## src/rtl/regfile_wb_sequencer_if.sv

```systemverilog
// Bundle between the WB stage, the register file write port and the hazard logic.
// The slave modport is the sequencer's view; the master modport is its environment.
interface regfile_wb_sequencer_if #(
  parameter int N = 16
);
  logic         in_valid;
  logic         in_ready;
  logic         in_en1;
  logic [2:0]   in_dst1;
  logic [N-1:0] in_data1;
  logic         in_en2;
  logic [2:0]   in_dst2;
  logic [N-1:0] in_data2;
  logic         wr_en;
  logic [2:0]   wr_addr;
  logic [N-1:0] wr_data;
  logic [2:0]   q_addr;
  logic         q_hit;
  logic         busy;

  modport master (
    output in_valid, in_en1, in_dst1, in_data1, in_en2, in_dst2, in_data2, q_addr,
    input  in_ready, wr_en, wr_addr, wr_data, q_hit, busy
  );

  modport slave (
    input  in_valid, in_en1, in_dst1, in_data1, in_en2, in_dst2, in_data2, q_addr,
    output in_ready, wr_en, wr_addr, wr_data, q_hit, busy
  );
endinterface

```

## src/rtl/regfile_wb_sequencer.sv

```systemverilog
// Queues WB-stage requests (up to two destinations each) and serialises them onto the
// register file's single write port. Optional macro WB_BYPASS_EN: same-cycle write for empty-queue singles.
module regfile_wb_sequencer #(
  parameter int N     = 16,
  parameter int DEPTH = 2
) (
  input  logic                  clk,
  input  logic                  rst,
  regfile_wb_sequencer_if.slave bus
);
  localparam int AW = $clog2(DEPTH);
  localparam int CW = AW + 1;

  typedef enum logic {P1, P2} phase_t;

  logic         en1_q   [DEPTH];
  logic [2:0]   dst1_q  [DEPTH];
  logic [N-1:0] data1_q [DEPTH];
  logic         en2_q   [DEPTH];
  logic [2:0]   dst2_q  [DEPTH];
  logic [N-1:0] data2_q [DEPTH];

  logic [AW-1:0] wr_ptr;
  logic [AW-1:0] rd_ptr;
  logic [CW-1:0] count;
  phase_t        phase;
  phase_t        phase_nxt;

  logic          push;
  logic          pop;
  logic          bypass;
  logic          hd_en;
  logic [2:0]    hd_addr;
  logic [N-1:0]  hd_data;

  // in_ready depends only on the registered count, never on this cycle's pop.
  assign bus.in_ready = (count < CW'(DEPTH));
  assign bus.busy     = (count != '0);
  assign push = bus.in_valid && bus.in_ready && (bus.in_en1 || bus.in_en2) && !bypass;

  always_ff @(posedge clk or posedge rst) begin
    if (rst) begin
      count  <= '0;
      wr_ptr <= '0;
      rd_ptr <= '0;
    end else begin
      if (push) wr_ptr <= wr_ptr + AW'(1);
      if (pop)  rd_ptr <= rd_ptr + AW'(1);
      case ({push, pop})
        2'b10:   count <= count + CW'(1);
        2'b01:   count <= count - CW'(1);
        default: count <= count;
      endcase
    end
  end

  always_ff @(posedge clk) begin
    if (push) begin
      en1_q[wr_ptr]   <= bus.in_en1;
      dst1_q[wr_ptr]  <= bus.in_dst1;
      data1_q[wr_ptr] <= bus.in_data1;
      en2_q[wr_ptr]   <= bus.in_en2;
      dst2_q[wr_ptr]  <= bus.in_dst2;
      data2_q[wr_ptr] <= bus.in_data2;
    end
  end

  always_ff @(posedge clk or posedge rst) begin
    if (rst) phase <= P1;
    else     phase <= phase_nxt;
  end

  // Head decode: P1 issues dst1 (or dst2 if only en2), P2 issues the remaining dst2.
  always_comb begin
    phase_nxt = phase;
    pop       = 1'b0;
    hd_en     = 1'b0;
    hd_addr   = '0;
    hd_data   = '0;
    if (count != '0) begin
      hd_en = 1'b1;
      case (phase)
        P1: begin
          if (en1_q[rd_ptr]) begin
            hd_addr = dst1_q[rd_ptr];
            hd_data = data1_q[rd_ptr];
            if (en2_q[rd_ptr]) phase_nxt = P2;
            else               pop       = 1'b1;
          end else begin
            hd_addr = dst2_q[rd_ptr];
            hd_data = data2_q[rd_ptr];
            pop     = 1'b1;
          end
        end
        P2: begin
          hd_addr   = dst2_q[rd_ptr];
          hd_data   = data2_q[rd_ptr];
          pop       = 1'b1;
          phase_nxt = P1;
        end
        default: phase_nxt = P1;
      endcase
    end
  end

`ifdef WB_BYPASS_EN
  assign bypass = (count == '0) && bus.in_valid && (bus.in_en1 ^ bus.in_en2);

  always_comb begin
    bus.wr_en   = hd_en;
    bus.wr_addr = hd_addr;
    bus.wr_data = hd_data;
    if (bypass) begin
      bus.wr_en   = 1'b1;
      bus.wr_addr = bus.in_en1 ? bus.in_dst1  : bus.in_dst2;
      bus.wr_data = bus.in_en1 ? bus.in_data1 : bus.in_data2;
    end
  end
`else
  assign bypass      = 1'b0;
  assign bus.wr_en   = hd_en;
  assign bus.wr_addr = hd_addr;
  assign bus.wr_data = hd_data;
`endif

  // The head's dst1 stops counting once P2 is reached; the write in flight still counts.
  always_comb begin
    bus.q_hit = 1'b0;
    for (int k = 0; k < DEPTH; k++) begin
      if (CW'(k) < count) begin
        if (en2_q[rd_ptr + AW'(k)] && (dst2_q[rd_ptr + AW'(k)] == bus.q_addr))
          bus.q_hit = 1'b1;
        if (!(k == 0 && phase == P2) && en1_q[rd_ptr + AW'(k)] &&
            (dst1_q[rd_ptr + AW'(k)] == bus.q_addr))
          bus.q_hit = 1'b1;
      end
    end
  end
endmodule

```

## src/flat_wrapper.sv

```systemverilog
// flat-port wrapper written by rule: the top's interface ports become plain ports
module regfile_wb_sequencer_flat 
#(
  parameter int N     = 16,
  parameter int DEPTH = 2
)
  (clk, rst, bus_in_valid, bus_in_en1, bus_in_dst1, bus_in_data1, bus_in_en2, bus_in_dst2, bus_in_data2, bus_q_addr, bus_in_ready, bus_wr_en, bus_wr_addr, bus_wr_data, bus_q_hit, bus_busy);
  regfile_wb_sequencer_if #(.N(N)) bus_i ();
  input  logic clk;
  input  logic rst;
  input wire logic [$bits(bus_i.in_valid)-1:0] bus_in_valid;
  input wire logic [$bits(bus_i.in_en1)-1:0] bus_in_en1;
  input wire logic [$bits(bus_i.in_dst1)-1:0] bus_in_dst1;
  input wire logic [$bits(bus_i.in_data1)-1:0] bus_in_data1;
  input wire logic [$bits(bus_i.in_en2)-1:0] bus_in_en2;
  input wire logic [$bits(bus_i.in_dst2)-1:0] bus_in_dst2;
  input wire logic [$bits(bus_i.in_data2)-1:0] bus_in_data2;
  input wire logic [$bits(bus_i.q_addr)-1:0] bus_q_addr;
  output wire logic [$bits(bus_i.in_ready)-1:0] bus_in_ready;
  output wire logic [$bits(bus_i.wr_en)-1:0] bus_wr_en;
  output wire logic [$bits(bus_i.wr_addr)-1:0] bus_wr_addr;
  output wire logic [$bits(bus_i.wr_data)-1:0] bus_wr_data;
  output wire logic [$bits(bus_i.q_hit)-1:0] bus_q_hit;
  output wire logic [$bits(bus_i.busy)-1:0] bus_busy;
  assign bus_i.in_valid = bus_in_valid;
  assign bus_i.in_en1 = bus_in_en1;
  assign bus_i.in_dst1 = bus_in_dst1;
  assign bus_i.in_data1 = bus_in_data1;
  assign bus_i.in_en2 = bus_in_en2;
  assign bus_i.in_dst2 = bus_in_dst2;
  assign bus_i.in_data2 = bus_in_data2;
  assign bus_i.q_addr = bus_q_addr;
  assign bus_in_ready = bus_i.in_ready;
  assign bus_wr_en = bus_i.wr_en;
  assign bus_wr_addr = bus_i.wr_addr;
  assign bus_wr_data = bus_i.wr_data;
  assign bus_q_hit = bus_i.q_hit;
  assign bus_busy = bus_i.busy;
  regfile_wb_sequencer #(.N(N), .DEPTH(DEPTH)) u_core (.clk(clk), .rst(rst), .bus(bus_i));
endmodule
```

## config.mk

```make
export PLATFORM = ihp-sg13g2
export DESIGN_NAME = regfile_wb_sequencer_flat
export DESIGN_NICKNAME = d
export VERILOG_FILES = /design/src/rtl/regfile_wb_sequencer_if.sv /design/src/rtl/regfile_wb_sequencer.sv /design/src/flat_wrapper.sv
export SDC_FILE = /design/constraint.sdc
export NUM_CORES = 1
export LEC_CHECK = 0
export BUFFER_PORTS_ARGS = -buffer_cell sg13g2_buf_2
export CORE_ASPECT_RATIO = 0.7
export CORE_UTILIZATION = 52
export CTS_BUF_LIST = sg13g2_buf_2
export DETAILED_ROUTE_END_ITERATION = 6
export PLACE_DENSITY = 0.84
export SYNTH_ARGS = -nofsm -noshare
export SYNTH_HDL_FRONTEND = slang
export SYNTH_SLANG_ARGS = --single-unit
```

## constraint.sdc

```tcl
create_clock -name clk -period 1 [get_ports clk]
set_input_delay 0 -clock clk [delete_from_list [all_inputs] [get_ports clk]]
set_output_delay 0 -clock clk [all_outputs]
set_load 0.03 [all_outputs]
```

== Word-level counts from Yosys, hierarchy flattened ==
Memory sizes are Yosys's and may differ from the RTL's.
Index checks and enable logic that the tools add are counted.

* $add $sub $neg: 4
* Order comparisons: 3
* Equal/unequal tests: 6
* Muxes and demuxes: 23
* Bitwise gates (word level): 1
* Reduce and logical (&&, ||, !) cells: 11

{| class="wikitable"
|+ Operators with widths
! cell !! number
|-
| $mux 16 || 2
|-
| $pmux 16 s2 || 1
|-
| $mux 1 || 14
|-
| $eq 3x3->1 || 4
|-
| $logic_and 1x1->1 || 7
|-
| $mux 3 || 2
|-
| $pmux 3 s2 || 1
|-
| $lt 1x2->1 const A || 2
|-
| $pmux 1 s2 || 2
|-
| $pmux 2 s2 || 1
|-
| $reduce_bool 2->1 || 2
|-
| $add 1x1->1 const B || 2
|-
| $add 2x1->2 const B || 1
|-
| $eq 2x1->1 const B || 1
|-
| $eq 2x2->1 const B || 1
|-
| $lt 2x2->1 const B || 1
|-
| $sub 2x1->2 const B || 1
|-
| $logic_not 1->1 || 1
|-
| $logic_or 1x1->1 || 1
|-
| $not 1->1 || 1
|}

* Register bits after elaboration: 5
* Bits in writable memories: 80
* Input bits: 46
* Output and inout bits: 23
* Logic and storage cells: 58
* Memories kept: 6

{| class="wikitable"
|+ Memories
! name !! words !! bits a word !! read ports !! clocked after Yosys merged registers in !! write ports !! line !! RTL
|-
| u_core.data1_q || 2 || 16 || 1 || 0 || 1 || regfile_wb_sequencer.sv:18 || <nowiki>logic [N-1:0] data1_q [DEPTH];</nowiki>
|-
| u_core.data2_q || 2 || 16 || 1 || 0 || 1 || regfile_wb_sequencer.sv:21 || <nowiki>logic [N-1:0] data2_q [DEPTH];</nowiki>
|-
| u_core.dst1_q || 2 || 3 || 2 || 0 || 1 || regfile_wb_sequencer.sv:17 || <nowiki>logic [2:0] dst1_q [DEPTH];</nowiki>
|-
| u_core.dst2_q || 2 || 3 || 2 || 0 || 1 || regfile_wb_sequencer.sv:20 || <nowiki>logic [2:0] dst2_q [DEPTH];</nowiki>
|-
| u_core.en1_q || 2 || 1 || 2 || 0 || 1 || regfile_wb_sequencer.sv:16 || <nowiki>logic en1_q [DEPTH];</nowiki>
|-
| u_core.en2_q || 2 || 1 || 2 || 0 || 1 || regfile_wb_sequencer.sv:19 || <nowiki>logic en2_q [DEPTH];</nowiki>
|}

== Longest topological paths before layout ==
Gate-level depths: netlist of the first run.
An unclocked memory read counts as a cell.

* Depth after elaboration: 9
* Gate-level depth with buffers: 7
* Mapped depth without buffers: 5

== Worst setup path after synthesis of the first run ==
No wires, ideal clock.

* Path kind: reg2reg
* From: register u_core.rd_ptr
* To: register u_core.count[0]
* Library setup time: 0.119 ns
* Arrival: 0.957 ns
* Data required time: 0.881 ns
* Setup slack: -0.076 ns
* Stages on the path, launching flop included: 7
* Path buffers: 1
* Path through: dfrbpq_1 buf_16 mux2_2 nand3_1 or2_1 mux2_1 a21o_1

* Word-level cells in the longest chain between the ends: 7

{| class="wikitable"
|+ RTL lines
! item !! line !! RTL
|-
| from (decl) || regfile_wb_sequencer.sv:24 || <nowiki>logic [AW-1:0] rd_ptr;</nowiki>
|-
| from (signal assigned) || regfile_wb_sequencer.sv:48 || <nowiki>if (pop) rd_ptr <= rd_ptr + AW'(1);</nowiki>
|-
| $mem_v2 2x1 || - ||
|-
| $mux 1 || regfile_wb_sequencer.sv:87 || <nowiki>if (en2_q[rd_ptr]) phase_nxt = P2;</nowiki>
|-
| $mux 1 * || regfile_wb_sequencer.sv:84 || <nowiki>if (en1_q[rd_ptr]) begin</nowiki>
|-
| $pmux 1 s2 * || regfile_wb_sequencer.sv:82 || <nowiki>case (phase)</nowiki>
|-
| $mux 1 * || regfile_wb_sequencer.sv:80 || <nowiki>if (count != '0) begin</nowiki>
|-
| $eq 2x1->1 / $eq 2x2->1 (equally long branches) || regfile_wb_sequencer.sv:49 || <nowiki>case ({push, pop})</nowiki>
|-
| $pmux 2 s2 / $reduce_bool 2->1 (equally long branches) || - ||
|-
| to (signal assigned) || regfile_wb_sequencer.sv:50 || <nowiki>2'b10: count <= count + CW'(1);</nowiki>
|-
| to (signal assigned) || regfile_wb_sequencer.sv:51 || <nowiki>2'b01: count <= count - CW'(1);</nowiki>
|-
| to (signal assigned) || regfile_wb_sequencer.sv:52 || <nowiki>default: count <= count;</nowiki>
|-
| to (decl) || regfile_wb_sequencer.sv:25 || <nowiki>logic [CW-1:0] count;</nowiki>
|}

Every way passes the cells marked *; elsewhere a longest branch is shown, timed or not.
A chain may end at the register's enable or synchronous reset.

== Final worst setup path of the first run ==
* From: register u_core.rd_ptr
* To: output port bus_q_hit

* Word-level cells in the longest chain between the ends: 9

{| class="wikitable"
|+ RTL lines
! item !! line !! RTL
|-
| $mem_v2 2x3 || - ||
|-
| $eq 3x3->1 || regfile_wb_sequencer.sv:131 || <nowiki>if (en2_q[rd_ptr + AW'(k)] && (dst2_q[rd_ptr + AW'(k)] == bus.q_addr))</nowiki>
|-
| $logic_and 1x1->1 || regfile_wb_sequencer.sv:131 ||
|-
| $mux 1 || regfile_wb_sequencer.sv:131 ||
|-
| $mux 1 || regfile_wb_sequencer.sv:133 || <nowiki>if (!(k == 0 && phase == P2) && en1_q[rd_ptr + AW'(k)] &&</nowiki>
|-
| $mux 1 || regfile_wb_sequencer.sv:130 || <nowiki>if (CW'(k) < count) begin</nowiki>
|-
| $mux 1 || regfile_wb_sequencer.sv:131 ||
|-
| $mux 1 || regfile_wb_sequencer.sv:133 ||
|-
| $mux 1 * || regfile_wb_sequencer.sv:130 ||
|-
| to (decl) || flat_wrapper.sv:23 || <nowiki>output wire logic [$bits(bus_i.q_hit)-1:0] bus_q_hit;</nowiki>
|}

Marks and branches as above.

==> results of run 1 <==
[critical path, delay by kind of cell, from the launching register on]
family / cells / cell delay (ns)
flops: 1 / 0.28
xor+xnor: 1 / 0.12
buf+inv: 2 / 0.24
simple gates: 1 / 0.17
mux: 1 / 0.16
compound gates: 2 / 0.17
[registers in the layout (all words and copies together) (netlist names)]
register / count
u_core.count: 2
u_core.data1_q: 32
u_core.dst1_q: 6
u_core.wr_ptr: 1
u_core.phase: 1
u_core.data2_q: 32
u_core.en2_q: 2
u_core.rd_ptr: 1
u_core.dst2_q: 6
u_core.en1_q: 2
[per-stage QoR]
step                      util [%]  instances
after floorplan                  -        368
after global placement        64.9        468
after detailed placement      64.9        468
after CTS                     73.7        545
after global routing          77.1        551
final                         77.1        551
[worst paths after layout]
check | from | endpoint | slack [ns]
max in group asynchronous | rst | u_core.count[0] | 0.60
hold reg to reg | u_core.phase | u_core.phase | 0.30
setup reg to reg | u_core.rd_ptr | u_core.count[0] | -0.11
setup / recovery | u_core.rd_ptr | bus_q_hit | -0.48
hold / removal | bus_in_en2 | u_core.count[1] | 0.14
min in group asynchronous | rst | u_core.count[1] | 0.36
[power by group through the flow]
stage | Sequential (uW) | Combinational (uW) | Clock [uW]
6_report | 7620 | 8270 | 1220
5_1_grt | 7760 | 8710 | 1390
4_1_cts | 7610 | 7160 | 1260
3_5_place_dp | 7700 | 6130 | 0
3_3_place_gp | 7630 | 6010 | 0
2_1_floorplan | 7390 | 4540 | 0
[what timing repair did]
item / 4_1_cts / 5_1_grt
hold buffers: 41 / 1
endpoints found under the hold margin: 85 / 1
gates cloned: 0 / 0
endpoints found under the setup margin: 60 / 53
resized for setup: 40 / 49
setup buffers: 4 / 8
pin swaps: 4 / 14
[kinds of logic after synthesis]
family          count (synthesis)  share of synthesized area, %
simple gates                   40                          4.83
flops                          85                          55.7
compound gates                 13                          1.75
buf+inv                        23                          3.06
other cells                     1                        0.0971
xor+xnor                       18                          3.50
mux                           109                          31.0
[layer usage]
| metal | wire [um] | global-route usage, % | up-vias |
|---|---|---|---|
| Metal3 | 6170 | 13.1 | 32 |
| Metal2 | 8150 | 21.0 | 1306 |
| Metal1 | - | - | 1557 |
| Metal4 | 188 | 0.0383 | 0 |
| Metal5 | 0 | 0 | - |
[final cells by class]
class | count | area (um2) | area share (%)
Clock inverter | 11 | 59.9 | 0.555
Timing Repair Buffer | 169 | 2650 | 24.5
Tie cell | 80 | 581 | 5.38
Sequential cell | 85 | 4170 | 38.6
Multi-Input combinational cell | 180 | 3120 | 28.9
Clock buffer | 21 | 191 | 1.76
Inverter | 5 | 32.7 | 0.302
[placed cells by master (no fill, tap or decap), drive strengths merged, types with 2 or more instances in the layout]
cell type	count
nor3	2
inv	16
xnor2	9
dlygate4sd3	42
nand3	5
nand2	6
and2	19
xor2	9
a21o	2
buf	148
dfrbpq	85
mux4	17
nor2	4
o21ai	5
a21oi	3
mux2	92
tiehi	80
a22oi	3
==> flow_metrics.tcl, run 1 <==
set metrics [dict create \
    outcome "finished with violations" \
    violations "max-fanout violations, negative setup slack" \
    combPwrFrac_pct 48.3 \
    cap_violations 0 \
    startpoint_type "flip-flop" \
    grt_antenna_before_repair 0 \
    cts_max_level 4 \
    switching_share_pct 26.4 \
    synth_area_um2 7470 \
    internal_power_uw 12600 \
    path_cells "buf_8 > mux2_1 > xor2_1 > nor4_2 > o21ai_1 > a22oi_1 > buf_2" \
    cts_root_buf "buf_2" \
    grt_setup_unrepaired "true" \
    whs_path_depth 4 \
    dp_hpwl_um 10300 \
    ys.flop_type "dfrbpq_1" \
    die_w_um 178 \
    setup_ws_ns -0.483 \
    finalCritPeriodShare_pct 148 \
    maxSlewViolCount 0 \
    synth_cell_types 25 \
    dieArea_um2 24100 \
    worstMarginPinSlew_ns 0.249 \
    cpPeakStageDelay_ns 0.28 \
    place_area_um2 9090 \
    synthCells 289 \
    seq_area_frac_synth_pct 55.7 \
    post-place-ws_ns -0.109 \
    grt_max_degree 17 \
    io-pin-count 69 \
    rows 26 \
    drt_iter0_markers 117 \
    slowest_stage "dfrbpq_2" \
    synthDominantCellAreaShare_pct 55.7 \
    seqPwrFrac_pct 44.5 \
    p_switching_uw 4520 \
    period_needed_ns 1.48 \
    clk_pin_slew_worst_paths_ns 0.08 \
    port_buffers 68 \
    antenna_left 0 \
    grt_pass1_vias 3167 \
    hold_viol 0 \
    drv_fanout 1 \
    dieHeight_um 135 \
    yosys-top-cells-area "dfrbpq_1 56%, mux2_1 22%, mux4_1 8.7%" \
    grtUsageTotal_pct 8.29 \
    place_congestion 0.509 \
    cts.sinks 85 \
    start_util_pct 53.3 \
    peakVddDrop_uv 9680 \
    reg2reg_depth 6 \
    synth-seq-cells 85 \
    tapCellCount 0 \
    wire_per_inst_um 26.3 \
    yosys.area.top_type "dfrbpq_1" \
    synth_common_cells "91 x mux2_1, 85 x dfrbpq_1, 19 x and2_1" \
    cts_tree "done" \
    finalInstanceArea_um2 10800 \
    required_ns 1.00 \
    fmax_ghz 0.674 \
    areaGrowthSynthToFinish_pct 44.5 \
    cts_buffers 17 \
    hold_class "input pin to flip-flop" \
    fillers 513 \
    worstSetupPathType "flip-flop to primary output" \
    setup_viol 24 \
    clkPwrFrac_pct 7.1 \
    overflow 0 \
    synth.yosys.warnings 1 \
    fin_skew_ns 0.0135 \
    drt_wl_total_um 14500 \
    drc 0 \
    critical_path_peak_fanout 8 \
    setup_tns_ns -8.35 \
    arrival_ns 1.48 \
    report.power.total_uw 17100 \
    grt_pass1_wl_um 22000 \
    vias 2895 \
    antenna_cells 0 \
    coreArea_um2 14000 \
    synth.most_common_cell "mux2_1" \
    vias_per_cell 5.25 \
    relSlewSlack_pct 90.1 \
    cellPowerDensity_nw_per_um2 1580 \
    leakagePower_uw 0.312 \
    holdWs_ns 0.141 \
    drive_gt1_share_pct 26.3 \
    avgSynthCellArea_um2 25.9 \
    end_kind "primary output" \
    clk_latency_ns 0.34 \
    fin_nets 584 \
    first_pass_iters 4 \
    cts_max_path_buffers 2 \
]
(Power assumes the default switching activity.)
==> run 2, diff against run 1 <==
- PLACE_DENSITY: 0.84 -> 0.79
==> run 2 against run 1 <==
Against the previous run: the flow still finishes with violations (max-fanout violations, negative setup slack); non-clock buffer count up 5; cell count up 0.18%; setup slack better by 0.0069 ns; critical path depth unchanged; via count up 0.10%; sequential power about the same; flip-flop and latch count unchanged; maximum frequency up 0.47%; first-iteration DRC count up 3.4%; global-route usage up 0.075 points.
==> flow_metrics.tcl, run 2 (synthesis results as in run 1) <==
set metrics [dict create \
    fin_skew_ns 0.00865 \
    outcome "finished with violations" \
    fin_nets 589 \
    period_needed_ns 1.48 \
    path_cells "buf_8 > mux2_1 > xor2_1 > nor4_2 > o21ai_1 > a22oi_1 > buf_2" \
    drive_gt1_share_pct 25.2 \
    overflow 0 \
    reg2reg_from "u_core.rd_ptr" \
    hold_class "input pin to flip-flop" \
    violations "max-fanout violations, negative setup slack" \
    relSlewSlack_pct 91.7 \
    critical_path_peak_fanout 5 \
    reg.largest.list "u_core.data1_q (32), u_core.data2_q (32)" \
    dieHeight_um 135 \
    slowest_stage "dfrbpq_2" \
    worstSetupPathType "flip-flop to primary output" \
    required_ns 1.00 \
    coreArea_um2 14000 \
    reg2reg_depth 6 \
    drv_fanout 1 \
    cts.sinks 85 \
    tapCellCount 0 \
    peakVddDrop_uv 21200 \
    cts_tree "done" \
    areaGrowthSynthToFinish_pct 45.9 \
    vias_per_cell 5.25 \
    clk_pin_slew_worst_paths_ns 0.08 \
    hold_path_startpoint "bus_in_data1[12]" \
    worst-path-buf-inv 2 \
    clk_latency_ns 0.34 \
    place_congestion 0.493 \
    leakagePower_uw 0.312 \
    startpoint_type "flip-flop" \
    cts_buffers 17 \
    drt_iter0_markers 121 \
    maxSlewViolCount 0 \
    use_metal2_pct 20.4 \
    antenna_left 0 \
    rrSetupSlack_ns -0.06 \
    io-pin-count 69 \
    antenna_cells 0 \
    wire_per_inst_um 26.6 \
    grt_pass1_vias 3299 \
    end_kind "primary output" \
    rows 26 \
    drc 0 \
    startpoint "u_core.rd_ptr" \
    reg2reg_to "u_core.count[0]" \
    report.power.total_uw 17300 \
    finalCritPeriodShare_pct 148 \
    final_common_cell "mux2_1" \
    grt_max_degree 17 \
    worstMarginPinSlew_ns 0.209 \
    cpPeakStageDelay_ns 0.24 \
    port_buffers 68 \
    grt_pass1_wl_um 22300 \
    whs_path_depth 3 \
    setup_viol 22 \
    first_pass_iters 4 \
    grt_setup_unrepaired "true" \
    cellPowerDensity_nw_per_um2 1590 \
    grtUsageTotal_pct 8.37 \
    grt_antenna_before_repair 0 \
    cts_max_level 4 \
    hold_viol 0 \
    vias 2898 \
    setup_tns_ns -7.40 \
    dp_hpwl_um 10300 \
    start_util_pct 53.3 \
    globalRoutemetal3Util_pct 13.8 \
    cp_top_family "flip-flops" \
    setup_ws_ns -0.476 \
    grt_busiest_layer "Metal2" \
    die_w_um 178 \
    dieArea_um2 24100 \
    min_to "u_core.data1_q[0][12]" \
    drt_wl_total_um 14700 \
    cts_max_path_buffers 2 \
    cts_root_buf "buf_2" \
    arrival_ns 1.48 \
    final_cell_mix "91 x mux2_1, 83 x dfrbpq_1, 80 x tiehi" \
    grt_use_metal4_pct 0 \
    fmax_ghz 0.677 \
    cap_violations 0 \
]
## run 2: cell count changes in the layout (fill, tap and decap cells not counted), moves of 2 or more
cell	before	now
buf_1	22	30
buf_4	4	2
buf_2	74	66
buf_16	6	9
## run 2: area by class of cell
class                           count  area (um2)
Clock inverter                     11        59.9
Clock buffer                       17         154
Inverter                            5        32.7
Fill cell                         490        3110
Tie cell                           80         581
Sequential cell                    85        4170
Timing Repair Buffer              174        2780
Multi-Input combinational cell    180        3130
## run 2: repair_timing
item | CTS | global route
gates resized for setup | 32 | 70
hold endpoints to repair | 86 | 0
setup endpoints to repair | 28 | 97
pin swaps | 10 | 20
hold buffers | 42 | 0
setup buffers | 11 | 11
## run 2: per-stage QoR
stage | hold slack [ns] | worst slack [ns] | area (um2) | utilization, % | std cells
6_report | 0.216 | -0.476 | 10900 | 77.8 | 552
5_1_grt | 0.168 | -0.616 | 10900 | 77.8 | 552
4_1_cts | 0.190 | -0.458 | 10200 | 72.9 | 543
3_5_place_dp | 0.199 | -0.116 | 9010 | 64.3 | 463
3_3_place_gp | 0.195 | -0.0897 | 9010 | 64.3 | 463
2_1_floorplan | 0.129 | -0.0642 | 8080 | - | 368
## run 2: where the power goes
part / switching (uW) / total (uW) / internal [uW]
combinational: 3090 / 8620 / 5530
clock: 760 / 1130 / 365
sequential: 707 / 7590 / 6890
## run 2: worst max path at each step
| stage | to | slack [ns] | cells past startpoint |
|---|---|---|---|
| 5_1_grt | bus_q_hit | -0.62 | 7 |
| 6_report | bus_q_hit | -0.48 | 7 |
| 3_5_place_dp | bus_q_hit | -0.12 | 7 |
| 4_1_cts | bus_q_hit | -0.46 | 8 |
| 3_3_place_gp | bus_q_hit | -0.09 | 7 |
| 2_1_floorplan | u_core.count[0] | -0.06 | 6 |
## run 2: tightest hold or removal path: cells and delay by family
kind / cells / cell delay, ns
multiplexers: 1 / 0.08
buffers and inverters: 2 / 0.43
## run 2: routing by layer
layer,vias up,part of all wire [%],wire length (um)
Metal2,1314,56,8210
Metal5,-,0,0
Metal1,1558,-,-
Metal3,26,44,6410
Metal4,0,0.54,79
==> run 3, diff against run 2 <==
- CORE_ASPECT_RATIO: 0.7 -> default
==> run 3 against run 2 <==
Against the previous run: the run still ends with max-fanout violations, negative setup slack unresolved; power is 8.3% lower; critical endpoint unchanged; sequential share of layout area is 1.8 points higher; largest cell class unchanged; global-route usage is 0.45 points lower; setup slack better by 0.056 ns; cell count is 1.1% lower; via count is 3.1% lower.
==> flow_metrics.tcl, run 3 (synthesis results as in run 1) <==
set metrics [dict create \
    outcome "finished with violations" \
    violations "max-fanout violations, negative setup slack" \
    start_util_pct 53.3 \
    critical_path_peak_fanout 8 \
    wl_metal4_um 45 \
    setup_ws_ns -0.420 \
    drt-metal2-wl_um 7610 \
    grt_max_degree 17 \
    multi_input_area_um2 3110 \
    io-pin-count 69 \
    reg2reg_from "u_core.rd_ptr" \
    final_cell_mix "91 x mux2_1, 83 x buf_2, 82 x dfrbpq_1" \
    rows 31 \
    fin_skew_ns 0.00693 \
    dp_hpwl_um 9780 \
    min_to "u_core.data1_q[0][1]" \
    cap_violations 0 \
    cts_max_path_buffers 2 \
    place_congestion 0.502 \
    setup_viol 24 \
    reg2reg_to "u_core.count[0]" \
    grt_setup_unrepaired "true" \
    worstSetupPathType "flip-flop to primary output" \
    clk_latency_ns 0.33 \
    overflow 0 \
    drv_fanout 1 \
    clk_pin_slew_worst_paths_ns 0.07 \
    maxSlewViolCount 0 \
    reg.largest.list "u_core.data1_q (32), u_core.data2_q (32)" \
    whs_path_depth 3 \
    cts_root_buf "buf_2" \
    port_buffers 68 \
    fillers 581 \
    place_area_um2 9050 \
    tapCellCount 0 \
    hold_class "input pin to flip-flop" \
    drive_gt1_share_pct 25.1 \
    cts.sinks 85 \
    dieArea_um2 24000 \
    cts_tree "done" \
    route.metal3.wl_um 5720 \
    grtUsageTotal_pct 7.92 \
    dieHeight_um 155 \
    hold_viol 0 \
    antenna_left 0 \
    final_util_pct 74.3 \
    cts_buffers 17 \
    arrival_ns 1.42 \
    drc 0 \
    reg2reg_depth 8 \
    rrSetupSlack_ns -0.16 \
    grt_pass1_vias 3237 \
    cts_max_level 4 \
    fmax_ghz 0.704 \
    grt_pass1_wl_um 21500 \
    required_ns 1.00 \
    leakagePower_uw 0.313 \
    relSlewSlack_pct 93.2 \
    cellPowerDensity_nw_per_um2 1530 \
    final_common_cell "mux2_1" \
    hold_path_startpoint "bus_in_data1[1]" \
    drt_wl_total_um 13400 \
    finalInstanceArea_um2 10400 \
    grt_antenna_before_repair 0 \
    antenna_cells 0 \
    startpoint_type "flip-flop" \
    first_pass_iters 4 \
    die_w_um 155 \
    worstMarginPinSlew_ns 0.172 \
    end_kind "primary output" \
    areaGrowthSynthToFinish_pct 39.3 \
    peakVddDrop_uv 12600 \
    finalCritPeriodShare_pct 142 \
    register_area_um2 4170 \
    drt_iter0_markers 112 \
    fin_nets 583 \
    wire_per_inst_um 24.5 \
    vias_per_cell 5.14 \
    coreArea_um2 14000 \
    vias 2808 \
    period_needed_ns 1.42 \
]
[run 3: changes by cell type in the layout (fill, tap and decap cells not counted), moves of 2 or more]
cell / change
buf_16: -8
buf_8: -11
buf_4: +3
buf_2: +17
and2_1: +2
and2_2: -2
buf_1: -7
[run 3: critical path, cell delays in order (launching register included)]
cell	delay, ns
dfrbpq_2	0.23
buf_8	0.09
mux2_1	0.18
xor2_1	0.11
nor4_2	0.17
o21ai_1	0.09
a22oi_1	0.09
buf_2	0.14
[run 3: how the worst max path moves through the flow]
| stage | start | to | cells after the start |
|---|---|---|---|
| CTS | u_core.rd_ptr | bus_q_hit | 7 |
| global placement | u_core.rd_ptr | bus_q_hit | 8 |
| global route | u_core.rd_ptr | bus_q_hit | 7 |
| detailed placement | u_core.rd_ptr | bus_q_hit | 8 |
| floorplan | u_core.rd_ptr | u_core.count[0] | 6 |
| finish | u_core.rd_ptr | bus_q_hit | 7 |
[run 3: stage by stage]
step	setup slack (ns)	setup TNS, ns	hold WS, ns	total power [uW]	instances
2_1_floorplan	-0.0642	-0.0938	0.129	11900	368
3_3_place_gp	-0.0640	-0.230	0.196	13700	459
3_5_place_dp	-0.0675	-0.394	0.198	13800	459
4_1_cts	-0.422	-6.85	0.203	15600	532
5_1_grt	-0.542	-9.00	0.157	16700	546
6_report	-0.420	-6.72	0.223	15900	546
[run 3: per-layer routing]
layer | up-vias | share of wire (%) | global-route usage (%)
Metal3 | 15 | 43 | 12.3
Metal1 | 1547 | - | -
Metal2 | 1246 | 57 | 20.3
Metal4 | 0 | 0.34 | 0
Metal5 | - | 0 | 0
[run 3: timing repair]
action	CTS	global route
resized for setup	34	19
setup buffers	5	16
hold buffers	42	0
endpoints found under the hold margin	86	0
endpoints found under the setup margin	23	77
pin swaps	16	6
[run 3: cell type report]
class	instances	area share, %
tie cells	80	5.58
repair buffers	168	22.1
clock buffers	17	1.48
flip-flops and latches	85	40.1
clock inverters	11	0.575
multi-input cells	180	29.9
inverters	5	0.279
[run 3: power breakdown]
part           switching [uW]  internal [uW]
logic                    2750           4450
registers                 697           6890
clock network             745            365
